File: src/rtl/seg7_scan_ctrl_if.sv
// seg7_scan_ctrl_if: write port, digit enables and display lines of the 7-seg scanner
// master drives wr_en/wr_addr/wr_data/wr_dp/digit_en; slave drives seg/dp/an (all active-low).
interface seg7_scan_ctrl_if #(
  parameter int NUM_DIGITS = 8
);
  localparam int AW = $clog2(NUM_DIGITS);
  logic                  wr_en;
  logic [AW-1:0]         wr_addr;
  logic [3:0]            wr_data;
  logic                  wr_dp;
  logic [NUM_DIGITS-1:0] digit_en;
  logic [6:0]            seg;
  logic                  dp;
  logic [NUM_DIGITS-1:0] an;
  modport master (output wr_en, wr_addr, wr_data, wr_dp, digit_en, input seg, dp, an);
  modport slave (input wr_en, wr_addr, wr_data, wr_dp, digit_en, output seg, dp, an);
endinterface

File: src/rtl/seg7_scan_ctrl.sv
// seg7_scan_ctrl: time-multiplexed 7-segment scanner with per-digit register file
// Ports: clk, rst_n (sync active-low), bus (slave): write port + digit_en in, seg/dp/an out.
// Optional macro SEG7_LEADING_ZERO_BLANK_EN blanks leading zero digits above digit 0.
module seg7_scan_ctrl #(
  parameter int NUM_DIGITS = 8,
  parameter int CLK_DIV = 100000,
  localparam int AW = $clog2(NUM_DIGITS)
) (
  input logic clk,
  input logic rst_n,
  seg7_scan_ctrl_if.slave bus
);
  localparam int CW = $clog2(CLK_DIV);
  localparam logic [6:0] SEG [16] = '{
    7'b0000001, 7'b1001111, 7'b0010010, 7'b0000110,
    7'b1001100, 7'b0100100, 7'b0100000, 7'b0001111,
    7'b0000000, 7'b0000100, 7'b0001000, 7'b1100000,
    7'b0110001, 7'b1000010, 7'b0110000, 7'b0111000
  };
  logic [CW-1:0]         r_cnt;
  logic [AW-1:0]         r_idx;
  logic [3:0]            r_dig [NUM_DIGITS];
  logic [NUM_DIGITS-1:0] r_dp;
  logic                  w_tick;
  logic                  w_wr;
  logic                  w_on;
  logic [NUM_DIGITS-1:0] w_show;
  assign w_tick = r_cnt == CW'(CLK_DIV - 1);
  assign w_wr = bus.wr_en && ({1'b0, bus.wr_addr} < (AW + 1)'(NUM_DIGITS));
  // w_show[i] stays high unless everything from digit i upward is a plain zero
`ifdef SEG7_LEADING_ZERO_BLANK_EN
  logic w_any;
  always_comb begin
    w_show = '1;
    w_any = 1'b0;
    for (int i = NUM_DIGITS - 1; i > 0; i--) begin
      w_any = w_any | (r_dig[i] != 4'd0) | r_dp[i];
      w_show[i] = w_any;
    end
  end
`else
  always_comb w_show = '1;
`endif
  assign w_on = bus.digit_en[r_idx] & w_show[r_idx];
  always_ff @(posedge clk) begin
    if (!rst_n) begin
      r_cnt <= '0;
      r_idx <= '0;
      r_dp <= '0;
      for (int i = 0; i < NUM_DIGITS; i++) r_dig[i] <= '0;
      bus.seg <= 7'h7F;
      bus.dp <= 1'b1;
      bus.an <= '1;
    end else begin
      r_cnt <= w_tick ? '0 : r_cnt + CW'(1);
      if (w_tick) r_idx <= (r_idx == AW'(NUM_DIGITS - 1)) ? '0 : r_idx + AW'(1);
      if (w_wr) begin
        r_dig[bus.wr_addr] <= bus.wr_data;
        r_dp[bus.wr_addr] <= bus.wr_dp;
      end
      bus.seg <= w_on ? SEG[r_dig[r_idx]] : 7'h7F;
      bus.dp <= ~(w_on & r_dp[r_idx]);
      bus.an <= w_on ? ~(NUM_DIGITS'(1) << r_idx) : '1;
    end
  end
endmodule

File: src/flat_wrapper.sv
// flat-port wrapper written by rule: the top's interface ports become plain ports
module seg7_scan_ctrl_flat 
#(
  parameter int NUM_DIGITS = 8,
  parameter int CLK_DIV = 100000,
  localparam int AW = $clog2(NUM_DIGITS)
)
  (clk, rst_n, bus_wr_en, bus_wr_addr, bus_wr_data, bus_wr_dp, bus_digit_en, bus_seg, bus_dp, bus_an);
  seg7_scan_ctrl_if #(.NUM_DIGITS(NUM_DIGITS)) bus_i ();
  input logic clk;
  input logic rst_n;
  input wire logic [$bits(bus_i.wr_en)-1:0] bus_wr_en;
  input wire logic [$bits(bus_i.wr_addr)-1:0] bus_wr_addr;
  input wire logic [$bits(bus_i.wr_data)-1:0] bus_wr_data;
  input wire logic [$bits(bus_i.wr_dp)-1:0] bus_wr_dp;
  input wire logic [$bits(bus_i.digit_en)-1:0] bus_digit_en;
  output wire logic [$bits(bus_i.seg)-1:0] bus_seg;
  output wire logic [$bits(bus_i.dp)-1:0] bus_dp;
  output wire logic [$bits(bus_i.an)-1:0] bus_an;
  assign bus_i.wr_en = bus_wr_en;
  assign bus_i.wr_addr = bus_wr_addr;
  assign bus_i.wr_data = bus_wr_data;
  assign bus_i.wr_dp = bus_wr_dp;
  assign bus_i.digit_en = bus_digit_en;
  assign bus_seg = bus_i.seg;
  assign bus_dp = bus_i.dp;
  assign bus_an = bus_i.an;
  seg7_scan_ctrl #(.NUM_DIGITS(NUM_DIGITS), .CLK_DIV(CLK_DIV)) u_core (.clk(clk), .rst_n(rst_n), .bus(bus_i));
endmodule
File: config.mk
export PLATFORM = asap7
export DESIGN_NAME = seg7_scan_ctrl_flat
export DESIGN_NICKNAME = d
export VERILOG_FILES = /design/src/rtl/seg7_scan_ctrl_if.sv /design/src/rtl/seg7_scan_ctrl.sv /design/src/flat_wrapper.sv
export SDC_FILE = /design/constraint.sdc
export NUM_CORES = 1
export LEC_CHECK = 0
export BUFFER_PORTS_ARGS = -buffer_cell BUFx2_ASAP7_75t_R
export CAP_MARGIN = 10
export CORE_AREA = 2 2 12.1 12.3
export CORNER = WC
export DETAILED_ROUTE_END_ITERATION = 10
export DIE_AREA = 0 0 14.1 14.3
export PLACE_DENSITY = 0.76
export SLEW_MARGIN = 0
export SYNTH_ARGS = -nofsm -noshare
export SYNTH_HDL_FRONTEND = slang
export SYNTH_SLANG_ARGS = --single-unit
File: constraint.sdc
# times in ps, capacitances in fF
create_clock -name clk -period 520 [get_ports clk]
set_clock_uncertainty 15 [all_clocks]
set_input_delay 104 -clock clk [delete_from_list [all_inputs] [get_ports clk]]
set_output_delay 104 -clock clk [all_outputs]
set_load 5 [all_outputs]
Yosys cells after proc, flatten, opt, wreduce, memory -nomap -nowiden
Memories as Yosys holds them, arrays and structs flattened. A register that Yosys moved wholly into a read port is not among the register bits.
Cells that the tools add are included.
Widths: inputs -> output; s select.
Cells by class
  add/subtract/negate cells: 2
  multipliers: 0
  div/mod/pow operators: 0
  order comparisons: 3
  equal/unequal tests: 2
  shift operators: 1
  multiplexer cells: 20
  bitwise logic cells: 6
  reduce and logical (&&, ||, !) cells: 5
Operators with widths (number)
  $mux 3: 6
  $add 17x1->17 const B: 1
  $eq 17x17->1 const B: 1
  $mux 1: 9
  $bwmux 8: 1
  $lt 3x4->1 const B: 2
  $not 8->8: 1
  $shl 1x3->8 const A: 1
  $bmux 1 s3: 2
  $not 4->5: 1
  $mux 4: 1
  $reduce_or 4->1: 1
  $add 3x1->3 const B: 1
  $demux 1 s3: 1
  $eq 3x3->1 const B: 1
  $ge 3x1->1 const B: 1
  $and 1x1->1: 2
  $not 1->1: 2
  $reduce_and 2->1: 1
  $reduce_or 2->1: 1
  $logic_and 1x1->1: 1
  $logic_not 1->1: 1
Storage, ports and cells
  bits in registers: 37
  latch bits: 0
  RAM bits: 32
  bits in read-only memories: 120
  output and inout bits: 16
  word-level logic and storage cells: 47
  memories: 3
Memory list
  (name not given): depth 16, width 7, rd ports 1, clocked after Yosys merged registers in 1, wr ports 0, line seg7_scan_ctrl.sv:61  | bus.seg <= w_on ? SEG[r_dig[r_idx]] : 7'h7F;
  u_core.r_dig: depth 8, width 4, rd ports 1, clocked after Yosys merged registers in 1, wr ports 8, line seg7_scan_ctrl.sv:22  | logic [3:0] r_dig [NUM_DIGITS];
  (name not given): depth 8, width 1, rd ports 1, clocked after Yosys merged registers in 1, wr ports 0, line seg7_scan_ctrl.sv:44  | assign w_on = bus.digit_en[r_idx] & w_show[r_idx];

Longest topological paths before layout
Gate-level depths: netlist (run 1).
  word-level depth: 5
  mapped depth: 9

Least setup slack after synthesis (run 1)
No wires, ideal clock.
  path kind: reg-to-reg
  start point: register u_core.r_cnt[0]
  end point: register u_core.r_cnt[16]
  library setup time: 27.6 ps
  arrival: 484.1 ps
  data required time: 477.4 ps
  path slack: -6.7 ps
  stages on the path, launching flop included: 8
  path buffers: 1
  period minus slack after synthesis: 526.7 ps
  cell sequence: DFFHQNx1 -> OR5x1 -> OR5x1 -> BUFx3 -> OR4x1 -> OR3x1 -> XNOR2x1 -> AND2x4
On the way
  longest elaborated chain between the ends: 2
  elaborated cells on any way between the ends: 3
  classes of those cells: add/sub (1); eq/ne (1); reduce/logical (1)
RTL lines
  start: declaration: line seg7_scan_ctrl.sv:20  | logic [CW-1:0] r_cnt;
  start signal: assignment: line seg7_scan_ctrl.sv:55  | r_cnt <= w_tick ? '0 : r_cnt + CW'(1);
  branches (longest 2 deep; another with $add 17x1->17)
Parallel ways; which one is timed is not known.
A chain may end at the register's enable or synchronous reset.

Final worst setup path (run 1)
  start point: register u_core.r_cnt[2]
  end point: register u_core.r_cnt[16]
The elaborated chain is that of the path after synthesis.

==> results.cfg, run 1 <==
[critical_path]
cp.required_ps = 590
timing.critical_path.mode_cell = OR5x1
worstRegToRegCells = 6
critical_path_cell_count = 6
r2r_end = u_core.r_cnt[16]
critPathTopFamily = simple AND/OR/NAND/NOR gates
cp_max_fo = 4
worstPathArrival_ps = 566
ff2ff_setup_slack_ps = 24
element_type_at_the_critical_path_end = flip-flop
critical_path.slowest_cell = DFFHQNx1
regToRegStartpoint = u_core.r_cnt[2]
critPathLaunchType = flip-flop
crit_path_cell_trace = OR5x1, OR5x1, OR4x1, OR3x1, XNOR2x1, AND2x4
setup.worst_path.class = reg -> reg
sum_of_buffers_and_inverters_on_the_critical_path = 0
slowest_cell_delay_on_critical_path_ps = 106

[floorplan]
floorplan.die_area_sq_um = 202
std_cell_rows = 37
die-width_microns = 14.1
core_sq_um = 100
floorplan.initialDensity = 0.529
pin_count = 35
chipHeight_microns = 14.3

[sta]
transition_time_of_the_tightest_slew_check_pin_ps = 152
rsz_0062_raised_after_global_routing = false
finalHoldViolations = 0
finalSetupViolCount = 0
worst_slew_margin_relative_to_its_limit = 0.524
post-route-min-period_ps = 496
fin_setup_tns_ps = 0
max_clock_freq_ghz = 2.02
slew_violations = 0
post-route-period-util = 0.954

[placement]
weighted_congestion_at_the_end_of_routability_driven_global_placement = 0.560
buffer_ports.inserted = 34
placed_cells = 503
place_hpwl_microns = 714

[detailed_routing]
totalWireLength_microns = 922
viasPerCell = 6.90
detailed_route_drc_error_count = 0
routed-wl-m3_microns = 423
avgRoutedWirePerCell_microns = 1.78
m2Wirelength_microns = 396
dr.first_iter.drc_count = 71
routed-via-count = 3581
antenna_violation_net_count_after_detailed_routing = 0
m4RoutedLength_microns = 72
drtPass1Iterations = 4

[clock_network]
clock-root-buffer = BUFx2
cts_buffers = 9
max-clock-path-buffers = 2
clkSlewWorstSetupHoldPaths_ps = 71
clock-sinks = 79
tritoncts = done
post_cts.repair.setup_buffers = 0
post_cts.resized_instances = 0
worst_skew_pair.late_latency_ps = 105
cts_hold_buffers = 0
cts-htree-levels = 3

[worst_hold_path]
hold_path.class = in -> reg
holdCritStartpoint = bus_wr_dp
whs_endpoint = u_core.r_dp[7]
worst_hold_path.num_cells = 2

[synthesis]
netlist.area_leader.share = 0.434
syn_inst = 406
synth_top_cells_by_area = DFFHQNx1 (43%), AO22x1 (8.7%), NAND2x1 (5.9%)
synth_seq_area_share = 0.434
synth_nets = 425
synth-main-ff-cell = DFFHQNx1
syn_area_sq_um = 53.1
yosysTopAreaCell = DFFHQNx1
synthDistinctLibCells = 32
syn_area_per_cell_sq_um = 0.131
synth_warn = 1
synthArstFlopShare = 0
ys_ff_latch = 79

[power]
power_density_mw_per_mm2 = 4420
vdd_drop_max_v = 0.00208
p_leak_nw = 719

[flow_run]
drv.max_cap_violation_count = 0

[outcome]
run_status = complete, no violations

[global_route]
grt.overflow.total = 0
grt_max_degree = 33
grt_first_pass_wirelength_microns = 1520
first_global_vias = 3254
globalRouteTotalUtil = 0.0565

[layout]
layout-drive-gt1-share = 0.290
filler_free_cell_count_of_the_finished_design = 519
final_nets = 459
antenna_cells = 0
syn_to_final_growth_pct = 11.4
worst register-to-register path: cells and delay by family (launching register included):
kind                      cells  stage delay, ps
DFF                           1             106
xor gates and xnor gates      1              24
and+or+nand+nor               5             333
worst max-delay path by stage:
stage	start	end	slack, ps
after global placement	u_core.r_cnt[2]	u_core.r_cnt[16]	44
after detailed placement	u_core.r_cnt[2]	u_core.r_cnt[16]	38
after floorplan	u_core.r_cnt[0]	u_core.r_cnt[16]	-7
final	u_core.r_cnt[2]	u_core.r_cnt[16]	24
after CTS	u_core.r_cnt[2]	u_core.r_cnt[16]	25
after global routing	u_core.r_idx[0]	u_core.bus.seg[6]	10
registers in the layout, indices dropped and copies added, names as in the netlist, named ones only:
register	count
u_core.r_cnt	17
u_core.bus.an	8
u_core.r_dp	8
u_core.r_dig	32
u_core.r_idx	3
u_core.bus.seg	7
u_core.bus.dp	1
through the flow:
stage	power, mW	hold slack [ps]	setup WS (ps)	cell area [sq um]	util
floorplan	0.168	77.5	-6.69	53.1	-
global placement	0.173	79.3	43.8	56.9	0.567
detailed placement	0.173	80.5	37.6	56.9	0.567
CTS	0.262	15.4	25.5	59.1	0.589
global route	0.268	8.22	10.4	59.1	0.589
finish	0.262	18.3	24.1	59.1	0.589
where the power goes:
| part | internal [mW] | switching [mW] | total [mW] |
|---|---|---|---|
| registers | 0.144 | 0.00146 | 0.146 |
| clock network | 0.0367 | 0.0576 | 0.0943 |
| logic | 0.00936 | 0.0112 | 0.0211 |
| total | 0.191 | 0.0703 | 0.262 |
layer usage:
layer  GRT usage  vias to the layer above  part of all wire
M7             0                        -                 0
M6             0                        0                 0
M5        0.0206                        0             0.033
M4        0.0204                       29             0.078
M3         0.103                      175              0.46
M2         0.133                     1918              0.43
M1             -                     1459                 -
placed cells by master, fill, tap and decap left out, types with 2 or more instances in the layout:
cell      Yosys  final
OA211x2      24     24
XNOR2x2       3      3
AOI21x1       7      7
OR3x1        22     22
XOR2x2        3      3
OR2x2         7      7
AO22x1       35     35
OA21x2        8      8
AND3x1       30     30
OR4x1         3      3
OR5x1         2      2
AO21x1        7      7
AND4x1        5      5
NOR3x1        2      2
OAI21x1       3      3
DFFHQNx1     79     78
AO221x1       7      7
AOI22x1       3      3
AND2x2       17     17
INVx5         0      2
INVx1        68     68
NAND2x1      36     36
NOR2x1        5      5
BUFx2        19     53
INVx6         0      2
logic make-up after synthesis:
kind of cell / after synthesis / share of synthesized area
adder cells (fa/ha/maj): 1 / 0.00247
AND/OR/NAND/NOR: 130 / 0.221
flip-flops: 79 / 0.434
AO/OA/AOI/OAI: 99 / 0.233
XOR/XNOR: 7 / 0.0214
buffers and inverters: 90 / 0.0871
Yosys cell counts, drive strengths merged (2+ instances only):
master  instances
XNOR2           4
NOR3            2
OR5             2
AND3           30
AND2           18
AO21            7
AOI21           7
OA21            8
AND4            5
AO22           35
OAI21           3
BUF            22
AO221           7
NAND2          36
OR4             3
OA211          24
XOR2            3
INV            68
OR2             7
DFFHQN         79
NOR2            5
OR3            22
AOI22           3
final cells by class:
| class | count | area, sq um |
|---|---|---|
| multi-input cells | 237 | 25.4 |
| fillers | 484 | 41.2 |
| inverters | 68 | 2.97 |
| repair buffers | 45 | 3.35 |
| well taps | 74 | 2.16 |
| clock inverters | 6 | 1.08 |
| clock buffers | 10 | 1.09 |
| flip-flops and latches | 79 | 23.1 |
No activity file was read; power rests on OpenSTA's default activity.
==> run 2, diff against run 1 <==
--- a/config.mk
+++ b/config.mk
@@ -7,11 +7,10 @@
 export LEC_CHECK = 0
 export BUFFER_PORTS_ARGS = -buffer_cell BUFx2_ASAP7_75t_R
 export CAP_MARGIN = 10
-export CORE_AREA = 2 2 12.1 12.3
+export CORE_AREA = 2 2 13.7 13.9
 export CORNER = WC
 export DETAILED_ROUTE_END_ITERATION = 10
-export DIE_AREA = 0 0 14.1 14.3
-export PLACE_DENSITY = 0.76
+export DIE_AREA = 0 0 15.7 15.9
 export SLEW_MARGIN = 0
 export SYNTH_ARGS = -nofsm -noshare
 export SYNTH_HDL_FRONTEND = slang
==> run 2 against run 1 <==
Critical path depth increased by 1; global-route usage fell by 0.75 points; utilization shrank 15 points; critical endpoint is now u_core.bus.seg[6]; sequential cell count stayed put; clock-buffer cell count rose by 3; power rose by 1.6%; largest power group unchanged; critical path type unchanged; maximum frequency is 0.16% lower; sequential power about the same; worst setup slack lost 0.80 ps.
==> results.cfg, run 2 (same netlist as run 1, synthesis figures left out) <==
[outcome]
run_status = complete, no violations

[sta]
finalHoldViolations = 0
transition_time_of_the_tightest_slew_check_pin_ps = 154
worst_slew_margin_relative_to_its_limit = 0.517
rsz_0062_raised_after_global_routing = false
post-route-min-period_ps = 497
post-route-period-util = 0.955
slew_violations = 0
max_clock_freq_ghz = 2.01
finalSetupViolCount = 0
hold-worst-slack_ps = 38.6
fin_setup_tns_ps = 0

[critical_path]
critPathLaunchType = flip-flop
setup.worst_path.class = reg -> reg
r2r_end = u_core.bus.seg[6]
cp.required_ps = 596
worstRegToRegCells = 7
element_type_at_the_critical_path_end = flip-flop
crit_path_cell_trace = BUFx6f, NAND2x1, OA211x2, OR3x1, OA211x2, OA211x2, AO211x2
critical_path.slowest_cell = DFFHQNx2
slowest_cell_delay_on_critical_path_ps = 109
crit_end = u_core.bus.seg[6]
worstPathArrival_ps = 572
timing.critical_path.mode_cell = OA211x2
cp_max_fo = 18
ff2ff_setup_slack_ps = 23

[clock_network]
max-clock-path-buffers = 2
clock-root-buffer = BUFx4
worst_skew_pair.late_latency_ps = 95
post_cts.resized_instances = 0
clock-sinks = 79
clkSlewWorstSetupHoldPaths_ps = 38
cts_hold_buffers = 0
cts-htree-levels = 3
cts_buffers = 9
post_cts.repair.setup_buffers = 0
tritoncts = done

[global_route]
globalRouteTotalUtil = 0.0491
grt_max_degree = 22
grt.overflow.total = 0
first_global_vias = 3167
grt_first_pass_wirelength_microns = 1560

[detailed_routing]
antenna_violation_net_count_after_detailed_routing = 0
dr.first_iter.drc_count = 98
drtPass1Iterations = 4
totalWireLength_microns = 972
avgRoutedWirePerCell_microns = 1.83
routed-via-count = 3529
detailed_route_drc_error_count = 0
viasPerCell = 6.63

[layout]
syn_to_final_growth_pct = 11.9
layout_common_cells = DFFHQNx1 (78), INVx1 (68), BUFx2 (45)
largest-register = u_core.r_dig
layout-drive-gt1-share = 0.291
antenna_cells = 0
largest_register_ff_count = 32
final.fill_count = 683
multi_input_comb_area_sq_um = 25.4
reg_top3 = u_core.r_dig (32), u_core.r_cnt (17)
final-seq-area_sq_um = 23.1
final_nets = 460
layout.cells.most_common = DFFHQNx1

[placement]
place_hpwl_microns = 745
weighted_congestion_at_the_end_of_routability_driven_global_placement = 0.542
buffer_ports.inserted = 34

[floorplan]
floorplan.die_area_sq_um = 250
die-width_microns = 15.7
chipHeight_microns = 15.9
floorplan.initialDensity = 0.394
std_cell_rows = 43
pin_count = 35
core_sq_um = 135

[worst_hold_path]
worst_hold_path.num_cells = 2
hold_path.class = in -> reg

[power]
intPower_mw = 0.203
seq_power_share = 0.550
report.power.total_mw = 0.266
vdd_drop_max_v = 0.00172
p_sw_frac = 0.235
p_leak_nw = 726
p_switching_mw = 0.0623
pwr-share-clk = 0.370
power_frac_comb = 0.080
power_density_mw_per_mm2 = 4480

[flow_run]
drv.max_cap_violation_count = 0
==> run 2: changes by cell type in the layout (fill, tap and decap cells not counted), sizes merged <==
cell / previous run / this run
BUF: 55 / 59
CKINVDC: 2 / 0
INV: 72 / 71
==> run 2: worst min path at each step <==
stage                       start            endpoint  slack (ps)
3_3_place_gp   u_core.r_dig[3][1]  u_core.r_dig[3][1]          80
2_1_floorplan  u_core.r_dig[1][0]  u_core.r_dig[1][0]          77
5_1_grt                 bus_wr_dp      u_core.r_dp[4]          32
6_report                bus_wr_dp      u_core.r_dp[4]          39
4_1_cts                 bus_wr_dp      u_core.r_dp[7]          34
3_5_place_dp   u_core.r_dig[3][1]  u_core.r_dig[3][1]          80
==> run 2: power groups by stage <==
stage	sequential (mW)	combinational (mW)	clock, mW
2_1_floorplan	0.152	0.0156	0
3_3_place_gp	0.152	0.0211	0
3_5_place_dp	0.152	0.0212	0
4_1_cts	0.146	0.0213	0.100
5_1_grt	0.146	0.0224	0.105
6_report	0.146	0.0212	0.0983
==> run 2: critical path: cells and delay by family (launching register included) <==
kind	cells	cell delay, ps
buffers and inverters	1	50
and+or+nand+nor	2	95
DFF	1	109
AOI/OAI and AO/OA	4	221
==> run 2: final cells by class <==
type                            count  area share
Tap cell                           86      0.0423
Timing Repair Buffer               46      0.0590
Clock inverter                      3     0.00442
Inverter                           68      0.0501
Multi-Input combinational cell    237       0.428
Sequential cell                    79       0.388
Clock buffer                       13      0.0280
==> run 2: layer usage <==
layer	share of wire	global-route usage	vias up	wire length, microns
M1	-	-	1461	-
M5	0.034	0.0194	0	33
M3	0.44	0.0861	157	426
M2	0.46	0.117	1885	443
M4	0.071	0.0185	26	69
M6	0	0	0	0
M7	0	0	-	0
==> run 2: through the flow <==
stage                     utilization  setup slack [ps]  instance area, sq um  instances
final                           0.440              23.3                  59.4        532
after global routing            0.440              12.7                  59.4        532
after CTS                       0.440              25.6                  59.4        532
after detailed placement        0.426              32.4                  57.4        516
after global placement          0.426              36.7                  57.4        516
after floorplan                     -             -6.69                  53.1        406
==> run 3, diff against run 2 <==
--- a/config.mk
+++ b/config.mk
@@ -7,10 +7,10 @@
 export LEC_CHECK = 0
 export BUFFER_PORTS_ARGS = -buffer_cell BUFx2_ASAP7_75t_R
 export CAP_MARGIN = 10
-export CORE_AREA = 2 2 13.7 13.9
+export CORE_AREA = 2 2 11.9 16
 export CORNER = WC
 export DETAILED_ROUTE_END_ITERATION = 10
-export DIE_AREA = 0 0 15.7 15.9
+export DIE_AREA = 0 0 13.9 18
 export SLEW_MARGIN = 0
 export SYNTH_ARGS = -nofsm -noshare
 export SYNTH_HDL_FRONTEND = slang
==> run 3 against run 2 <==
Design area is 0.96% higher; register-to-register slack gained 10 ps; first-iteration DRC count fell by 7.1%; non-clock buffer count is the same; global-route usage down 0.15 points; largest cell class unchanged; utilization increased by 0.24 points; via count decreased by 1.4%; routed wire length up 0.51%; critical path type unchanged; hold slack improved by 2.4 ps.
==> results.cfg, run 3 (same netlist as run 1, synthesis figures left out) <==
[global_route]
grt_first_pass_wirelength_microns = 1550
grt_max_degree = 33
first_global_vias = 3281
globalRouteTotalUtil = 0.0476
grt.overflow.total = 0

[floorplan]
std_cell_rows = 51
floorplan.die_area_sq_um = 250
core_sq_um = 135
pin_count = 35
die-width_microns = 13.9
floorplan.initialDensity = 0.392
chipHeight_microns = 18

[power]
pwr-share-clk = 0.373
intPower_mw = 0.204
seq_power_share = 0.547
p_switching_mw = 0.0626
p_leak_nw = 724
p_sw_frac = 0.235
power_frac_comb = 0.080
power_density_mw_per_mm2 = 4450
vdd_drop_max_v = 0.00128

[layout]
largest_register_ff_count = 32
reg_top3 = u_core.r_dig (32), u_core.r_cnt (17)
layout_common_cells = DFFHQNx1 (78), INVx1 (68), BUFx2 (46)
largest-register = u_core.r_dig
antenna_cells = 0
syn_to_final_growth_pct = 12.9
final_nets = 460
layout.cells.most_common = DFFHQNx1
final.fill_count = 691
final_cell_area_sq_um = 59.9
layout-drive-gt1-share = 0.290

[placement]
pre_cts_ws_ps = 35.7
weighted_congestion_at_the_end_of_routability_driven_global_placement = 0.543
buffer_ports.inserted = 34
place_area_sq_um = 57.8
place_hpwl_microns = 747

[sta]
post-route-min-period_ps = 486
post-route-period-util = 0.935
max_clock_freq_ghz = 2.06
transition_time_of_the_tightest_slew_check_pin_ps = 152
worst_slew_margin_relative_to_its_limit = 0.525
finalSetupViolCount = 0
post-route-worst-setup-slack_ps = 33.7
finalHoldViolations = 0
rsz_0062_raised_after_global_routing = false
slew_violations = 0

[clock_network]
tritoncts = done
clock-sinks = 79
clkSlewWorstSetupHoldPaths_ps = 36
post_cts.repair.setup_buffers = 0
clock-root-buffer = BUFx4
post_cts.resized_instances = 0
cts_hold_buffers = 0
cts_buffers = 9
max-clock-path-buffers = 2
cts-htree-levels = 3
worst_skew_pair.late_latency_ps = 92

[detailed_routing]
routed-via-count = 3478
totalWireLength_microns = 977
drtPass1Iterations = 3
detailed_route_drc_error_count = 0
dr.first_iter.drc_count = 91
avgRoutedWirePerCell_microns = 1.79
antenna_violation_net_count_after_detailed_routing = 0
viasPerCell = 6.36

[critical_path]
ff2ff_setup_slack_ps = 34
critPathLaunchType = flip-flop
worstPathArrival_ps = 559
cp.required_ps = 593
worstRegToRegCells = 7
setup.worst_path.class = reg -> reg
cp_max_fo = 32
element_type_at_the_critical_path_end = flip-flop
r2r_end = u_core.bus.seg[5]

[worst_hold_path]
hold_path.class = in -> reg
whs_endpoint = u_core.r_cnt[2]
holdCritStartpoint = rst_n
worst_hold_path.num_cells = 2

[flow_run]
drv.max_cap_violation_count = 0

[outcome]
run_status = complete, no violations
[run 3: cell count changes in the layout (fill, tap and decap cells not counted)]
cell,previous run,this run
BUFx6f,2,1
BUFx10,0,1
BUFx4f,2,0
CKINVDCx5p33,0,1
INVx6,1,0
BUFx2,45,46
[run 3: per-layer routing]
metal	vias up	wire length, microns	GRT usage
M1	1460	-	-
M2	1857	387	0.0961
M3	128	495	0.0986
M4	33	54	0.0174
M5	0	38	0.0189
M6	0	0	0
M7	-	0	0
[run 3: worst max-delay path, stage by stage, from the launching register on]
cell and delay [ps]:
DFFHQNx2 88, BUFx6f 50, NAND2x1 21, OA211x2 58
OR3x1 68, OA211x2 73, AO33x2 59, AO221x1 44
[run 3: final cells by class]
type / count / area, sq um / area share
multi-input combinational: 237 / 25.4 / 0.424
sequential: 79 / 23.1 / 0.385
timing repair buffer: 46 / 3.43 / 0.0572
inverter: 68 / 2.97 / 0.0496
tap: 102 / 2.97 / 0.0496
clock buffer: 12 / 1.63 / 0.0273
clock inverter: 3 / 0.467 / 0.00779
[run 3: power groups by stage]
stage / logic (mW) / registers [mW] / clock network (mW)
3_5_place_dp: 0.0214 / 0.152 / 0
3_3_place_gp: 0.0212 / 0.152 / 0
6_report: 0.0213 / 0.146 / 0.0995
4_1_cts: 0.0214 / 0.146 / 0.100
5_1_grt: 0.0224 / 0.146 / 0.104
2_1_floorplan: 0.0156 / 0.152 / 0
[run 3: metrics by stage]
step / setup TNS (ps) / hold WS (ps) / utilization / std cells / power, mW
floorplan: -6.69 / 77.5 / - / 406 / 0.168
global placement: 0 / 80.6 / 0.427 / 532 / 0.173
detailed placement: 0 / 80.2 / 0.427 / 532 / 0.173
CTS: 0 / 37.2 / 0.443 / 547 / 0.268
global route: 0 / 36.2 / 0.443 / 547 / 0.273
finish: 0 / 41.0 / 0.443 / 547 / 0.267
[run 3: worst max path at each step]
| stage | from | endpoint | slack [ps] | cells after the start |
|---|---|---|---|---|
| finish | flip-flop | u_core.bus.seg[5] | 34 | 7 |
| global route | u_core.r_idx[1] | u_core.bus.seg[3] | 24 | 6 |
| CTS | u_core.r_cnt[2] | u_core.r_cnt[16] | 35 | 6 |
| detailed placement | u_core.r_cnt[2] | u_core.r_cnt[16] | 36 | 6 |
| global placement | u_core.r_cnt[2] | u_core.r_cnt[16] | 40 | 6 |
| floorplan | u_core.r_cnt[0] | u_core.r_cnt[16] | -7 | 7 |
